<file path="src/rtl/sreg_pkg.sv">
// rtl/sreg_pkg.sv - special-register indices, NZCV positions and SP fault bit names
package sreg_pkg;
   localparam int REG_ZR   = 0;
   localparam int REG_SP   = 4;
   localparam int REG_LR   = 5;
   localparam int REG_PC   = 6;
   localparam int REG_CPSR = 7;

   // positions inside the 4-bit flags_wr/flags_in vectors
   localparam int FLAG_N = 3;
   localparam int FLAG_Z = 2;
   localparam int FLAG_C = 1;
   localparam int FLAG_V = 0;

   localparam int SPF_OVF = 0;
   localparam int SPF_UNF = 1;
endpackage

</file>
<file path="src/rtl/sreg_sp_unit.sv">
// rtl/sreg_sp_unit.sv - SP push/pop next value, floor/ceiling checks, sticky fault flags
module sreg_sp_unit
   import sreg_pkg::*;
#(
   parameter int DATA_W   = 32,
   parameter int SP_STEP  = 4,
   parameter int SP_RESET = 'h1000,
   parameter int SP_LIMIT = 'h0800
) (
   input  logic              clk_i,
   input  logic              reset_i,
   input  logic [DATA_W-1:0] sp_i,
   input  logic              push_i,
   input  logic              pop_i,
   input  logic              wr_i,
   input  logic              clr_i,
   output logic [DATA_W-1:0] sp_next_o,
   output logic              sp_upd_o,
   output logic [1:0]        fault_o
);
   // one extra bit so SP near zero cannot wrap past the floor check
   localparam logic [DATA_W:0]   PUSH_MIN = (DATA_W+1)'(SP_LIMIT + SP_STEP);
   localparam logic [DATA_W:0]   POP_MAX  = (DATA_W+1)'(SP_RESET - SP_STEP);
   localparam logic [DATA_W-1:0] STEP     = DATA_W'(SP_STEP);

   logic       push_only;
   logic       pop_only;
   logic       push_ok;
   logic       pop_ok;
   logic [1:0] fault_q;
   logic [1:0] fault_d;

   assign push_only = push_i & ~pop_i;
   assign pop_only  = pop_i & ~push_i;
   assign push_ok   = {1'b0, sp_i} >= PUSH_MIN;
   assign pop_ok    = {1'b0, sp_i} <= POP_MAX;

   always_comb begin
      sp_upd_o  = 1'b0;
      sp_next_o = sp_i;
      if (push_only && push_ok) begin
         sp_upd_o  = 1'b1;
         sp_next_o = sp_i - STEP;
      end else if (pop_only && pop_ok) begin
         sp_upd_o  = 1'b1;
         sp_next_o = sp_i + STEP;
      end
   end

   // an explicit SP write overrides the auto op, so it also suppresses any new fault
   always_comb begin
      fault_d = fault_q;
      if (wr_i || clr_i) begin
         fault_d = 2'b00;
      end else begin
         if (push_only && !push_ok) fault_d[SPF_OVF] = 1'b1;
         if (pop_only && !pop_ok)   fault_d[SPF_UNF] = 1'b1;
      end
   end

   always_ff @(posedge clk_i) begin
      if (reset_i) fault_q <= 2'b00;
      else         fault_q <= fault_d;
   end

   assign fault_o = fault_q;
endmodule

</file>
<file path="src/rtl/special_reg_bank.sv">
// rtl/special_reg_bank.sv - special-register file (ZR/SP/LR/PC/CPSR) with auto ops
// Optional SREG_SHADOW_EN: ctx_save/ctx_restore shadow bank for regs 1..NUM_REGS-1.
module special_reg_bank
   import sreg_pkg::*;
#(
   parameter int DATA_W   = 32,
   parameter int NUM_REGS = 8,
   parameter int ADDR_W   = $clog2(NUM_REGS),
   parameter int PC_STEP  = 4,
   parameter int SP_STEP  = 4,
   parameter int PC_RESET = 0,
   parameter int SP_RESET = 'h1000,
   parameter int SP_LIMIT = 'h0800
) (
   input  logic                       clk,
   input  logic                       reset,
   input  logic [NUM_REGS-1:0]        wr_en,
   input  logic [NUM_REGS*DATA_W-1:0] wr_data,
   input  logic                       usr_wr_en,
   input  logic [ADDR_W-1:0]          usr_wr_addr,
   input  logic [DATA_W-1:0]          usr_wr_data,
   input  logic [ADDR_W-1:0]          usr_rd_addr,
   output logic [DATA_W-1:0]          usr_rd_data,
   output logic [NUM_REGS*DATA_W-1:0] rd_all,
   input  logic                       pc_inc,
   input  logic                       sp_push,
   input  logic                       sp_pop,
`ifdef SREG_SHADOW_EN
   input  logic                       ctx_save,
   input  logic                       ctx_restore,
`endif
   input  logic [3:0]                 flags_wr,
   input  logic [3:0]                 flags_in,
   output logic [1:0]                 sp_fault
);
   localparam logic [DATA_W-1:0] PC_INC = DATA_W'(PC_STEP);
   localparam logic [DATA_W-1:0] PC_RST = DATA_W'(PC_RESET);
   localparam logic [DATA_W-1:0] SP_RST = DATA_W'(SP_RESET);

   logic [DATA_W-1:0] regs_q [NUM_REGS];
   logic [DATA_W-1:0] regs_d [NUM_REGS];
   logic [DATA_W-1:0] sp_auto;
   logic              sp_auto_en;
   logic              sp_wr;
   logic              ctx_clr;
   logic [DATA_W-1:0] flag_mask;
   logic [DATA_W-1:0] flag_val;

   assign sp_wr     = wr_en[REG_SP] || (usr_wr_en && usr_wr_addr == ADDR_W'(REG_SP));
   assign flag_mask = {flags_wr, {(DATA_W-4){1'b0}}};
   assign flag_val  = {flags_wr & flags_in, {(DATA_W-4){1'b0}}};

`ifdef SREG_SHADOW_EN
   logic [DATA_W-1:0] shadow_q [NUM_REGS];

   assign ctx_clr = ctx_restore;

   always_ff @(posedge clk) begin
      if (reset) begin
         for (int i = 0; i < NUM_REGS; i++) shadow_q[i] <= '0;
      end else if (ctx_save && !ctx_restore) begin
         for (int i = 0; i < NUM_REGS; i++) shadow_q[i] <= regs_q[i];
      end
   end
`else
   assign ctx_clr = 1'b0;
`endif

   sreg_sp_unit #(
      .DATA_W   (DATA_W),
      .SP_STEP  (SP_STEP),
      .SP_RESET (SP_RESET),
      .SP_LIMIT (SP_LIMIT)
   ) u_sp (
      .clk_i     (clk),
      .reset_i   (reset),
      .sp_i      (regs_q[REG_SP]),
      .push_i    (sp_push),
      .pop_i     (sp_pop),
      .wr_i      (sp_wr),
      .clr_i     (ctx_clr),
      .sp_next_o (sp_auto),
      .sp_upd_o  (sp_auto_en),
      .fault_o   (sp_fault)
   );

   // priority per register: dedicated write, then user write, then that register's auto op
   always_comb begin
      for (int i = 0; i < NUM_REGS; i++) begin
         regs_d[i] = regs_q[i];
         if (wr_en[i])
            regs_d[i] = wr_data[i*DATA_W +: DATA_W];
         else if (usr_wr_en && usr_wr_addr == ADDR_W'(i))
            regs_d[i] = usr_wr_data;
         else if (i == REG_PC && pc_inc)
            regs_d[i] = regs_q[i] + PC_INC;
         else if (i == REG_SP && sp_auto_en)
            regs_d[i] = sp_auto;
         else if (i == REG_CPSR)
            regs_d[i] = (regs_q[i] & ~flag_mask) | flag_val;
`ifdef SREG_SHADOW_EN
         if (ctx_restore && i != REG_ZR)
            regs_d[i] = shadow_q[i];
`endif
      end
      regs_d[REG_ZR] = '0;
   end

   always_ff @(posedge clk) begin
      if (reset) begin
         for (int i = 0; i < NUM_REGS; i++) regs_q[i] <= '0;
         regs_q[REG_PC] <= PC_RST;
         regs_q[REG_SP] <= SP_RST;
      end else begin
         for (int i = 0; i < NUM_REGS; i++) regs_q[i] <= regs_d[i];
      end
   end

   for (genvar g = 0; g < NUM_REGS; g++) begin : g_rd_all
      assign rd_all[g*DATA_W +: DATA_W] = regs_q[g];
   end

   assign usr_rd_data = regs_q[usr_rd_addr];
endmodule

</file>
<file path="config.mk">
export PLATFORM = asap7
export DESIGN_NAME = special_reg_bank
export DESIGN_NICKNAME = d
export VERILOG_FILES = /design/src/rtl/sreg_pkg.sv /design/src/rtl/sreg_sp_unit.sv /design/src/rtl/special_reg_bank.sv
export SDC_FILE = /design/constraint.sdc
export NUM_CORES = 1
export LEC_CHECK = 0
export ABC_AREA = 0
export BUFFER_PORTS_ARGS = -buffer_cell BUFx2_ASAP7_75t_R
export CAP_MARGIN = 25
export CORE_MARGIN = 1
export CORE_UTILIZATION = 40
export CORNER = BC
export CTS_BUF_LIST = BUFx16f_ASAP7_75t_R
export CTS_CLUSTER_DIAMETER = 30
export DETAILED_ROUTE_END_ITERATION = 6
export GPL_ROUTABILITY_DRIVEN = 0
export PLACE_DENSITY = 0.68
export SLEW_MARGIN = 5
export SYNTH_ARGS = -nofsm -noshare
export SYNTH_HDL_FRONTEND = slang
export SYNTH_SLANG_ARGS = --single-unit
</file>
<file path="constraint.sdc">
# times in ps, capacitances in fF
create_clock -name clk -period 780 [get_ports clk]
set_clock_uncertainty 5 [all_clocks]
set_input_delay 39 -clock clk [delete_from_list [all_inputs] [get_ports clk]]
set_output_delay 39 -clock clk [all_outputs]
set_load 0.5 [all_outputs]
</file>
==> impl_metrics.ini <==
[status]
outcome = completed

[die]
die_x_um = 27.2
ios = 606
coreArea_um2 = 632
die_area_um2 = 740
start_util_pct = 40.2
rows = 93
die_h_um = 27.2

[synth]
ys_types = 36
avgSynthCellArea_um2 = 0.110
netlist_top_cells_count = AO21x1, INVx1, OA211x2
yosys_warnings = 1
synth_cells = 2310
netlist_top_cells_area = DFFHQNx1, OA211x2, AO21x1
ys.flop_type = DFFHQNx1
synthArstFlopShare_pct = 0
ys_seq_elements = 226
synth-seq-area-share_pct = 26.0
synth.top_cell.area_share_pct = 26.0
synth_area_um2 = 254
yosysTopAreaCell = DFFHQNx1
synth.most_common_cell = AO21x1

[cts]
insertion_delay_ps = 56
cts.sinks = 226
path_clk_slew_ps = 16
cts_tree = built
cts_buffer_depth = 3
cts_buffers = 15
htree_num_levels = 1
cts-root-buf = BUFx16f

[drt]
first_pass_iters = 5
vias_per_cell = 8.01
vias = 24500
drc = 0
ant_nets = 0
drt-initial-drc-count = 734
wl_um = 9270
wl_per_cell_um = 3.03

[setup_path]
crit_path_start_kind = flop
crit_start = regs_q[4][12]
endpoint = regs_q[4][28]
required_ps = 819
cp_max_fo = 46
rr_startpoint = regs_q[4][12]
r2r_end = regs_q[4][28]
reg2regPathDepth = 13
reg2reg_slack_ps = 236
cp.arrival_ps = 583
end_kind = flop
path_class = flop to flop

[pwr]
p_leak_nw = 190
powerDensity_nw_per_um2 = 4460
finalPower_mw = 1.35
peakVddDrop_v = 0.00187

[timing]
finalMaxSlewViolations = 0
fin_setup_tns_ps = 0
slew_headroom_pct = 4.94
rsz0062_at_grt = false
finalHoldViolCount = 0
finalCritPeriodShare_pct = 69.7
period_needed_ps = 544
worst_pin_slew_ps = 304
clock.fmax_mhz = 1840
setup_viol = 0

[global_route]
grt_use_m3_pct = 26.8
grt_max_degree = 128
grt_most_used_layer = M2
grt_pass1_wl_um = 13000
grtUsageTotal_pct = 14.3
first_global_vias = 21700
overflow = 0
use_m4_pct = 7.06
grt_use_m2_pct = 33.0

[final_layout]
area.growth.synth_to_final_pct = 19.1
n_antenna_cell = 0
nNetsFinal = 3138
drive_gt1_share_pct = 48.8

[place]
hpwl_um = 7030
port-buffer-count = 540

[run]
drv_cap = 0

[min_path]
hp-class = input port to flop
[worst max-delay path: stages, from the launching register on]
cell	delay (ps)
DFFHQNx1	66
AND4x1	47
AND4x1	29
AO31x2	67
INVx2	76
FAx1	72
AND4x1	27
OA21x2	18
OR3x1	23
AOI211x1	19
OR3x1	27
XNOR2x2	21
AO21x1	15
AOI21x1	9
[cell type report]
class / count / area, µm²
Fill cell: 3303 / 329
Multi-Input combinational cell: 1586 / 159
Sequential cell: 226 / 65.9
Timing Repair Buffer: 701 / 51.6
Inverter: 259 / 11.4
Tap cell: 233 / 6.79
Clock buffer: 16 / 5.13
Tie cell: 32 / 1.40
Clock inverter: 9 / 0.860
[kinds of logic after synthesis]
logic type / share of synthesized area [%]
adders and majority gates: 0.0804
buffers and inverters: 11.3
xor gates and xnor gates: 3.80
DFF: 26.0
other: 0.0172
and+or+nand+nor: 26.3
AOI/OAI and AO/OA: 32.6
[worst min path at each step]
stage                         start               to  cells past startpoint  slack [ps]
floorplan              wr_data[255]    regs_q[7][31]                      2          37
global placement    u_sp.fault_o[1]  u_sp.fault_o[1]                      2          39
detailed placement  u_sp.fault_o[0]  u_sp.fault_o[0]                      2          40
CTS                    wr_data[182]    regs_q[5][22]                      3        0.08
global route           wr_data[163]     regs_q[5][3]                      3         0.4
finish                 wr_data[163]     regs_q[5][3]                      3           1
[through the flow]
step / util, % / hold WS [ps] / cells / worst slack [ps] / cell area [µm²]
after global routing: 47.9 / 0.382 / 3062 / 222 / 302
after global placement: 45.1 / 38.9 / 2884 / 250 / 285
after detailed placement: 45.2 / 39.6 / 2885 / 246 / 285
after CTS: 47.9 / 0.0764 / 3061 / 246 / 302
final: 47.9 / 1.28 / 3062 / 236 / 302
after floorplan: - / 37.1 / 2341 / 322 / 255
[layer usage]
| metal | up-vias | routed length [µm] |
|---|---|---|
| M5 | 2 | 397 |
| M2 | 12900 | 3210 |
| M4 | 355 | 1610 |
| M3 | 2379 | 4050 |
| M6 | 0 | 1 |
| M7 | - | 0 |
| M1 | 8870 | - |
[what timing repair did]
action / 4_1_cts / 5_1_grt
hold buffers: 151 / 1
hold endpoints to repair: 151 / 1
resized for setup: 0 / 0
setup buffers: 0 / 0
[power breakdown]
part	total, mW	internal, mW	switching [mW]
registers	0.521	0.473	0.0479
logic	0.455	0.257	0.198
clock network	0.374	0.193	0.181
total	1.35	0.923	0.426
[sequential cells by signal, indices dropped and copies added (netlist names)]
name          cells
regs_q          224
u_sp.fault_o      2
[layout by cell type (no fill, tap or decap), types with 6 or more instances in the layout]
master    instances
OR5x1            23
TIELOx1          32
AND4x1           31
OR3x1            76
AO221x1          44
OAI21x1          44
AND2x2          226
OA21x2           68
BUFx16f          17
AO22x1           10
OR4x1            11
BUFx2           690
AND3x1           25
AO21x1          332
AND5x1            8
OR2x2            36
BUFx3             8
OA211x2         254
NOR2x1           52
AO32x1            6
XNOR2x2          58
DFFHQNx1        226
NAND2x1         247
INVx1           259
AOI21x1          12
Power figures use the tool's default switching activity.
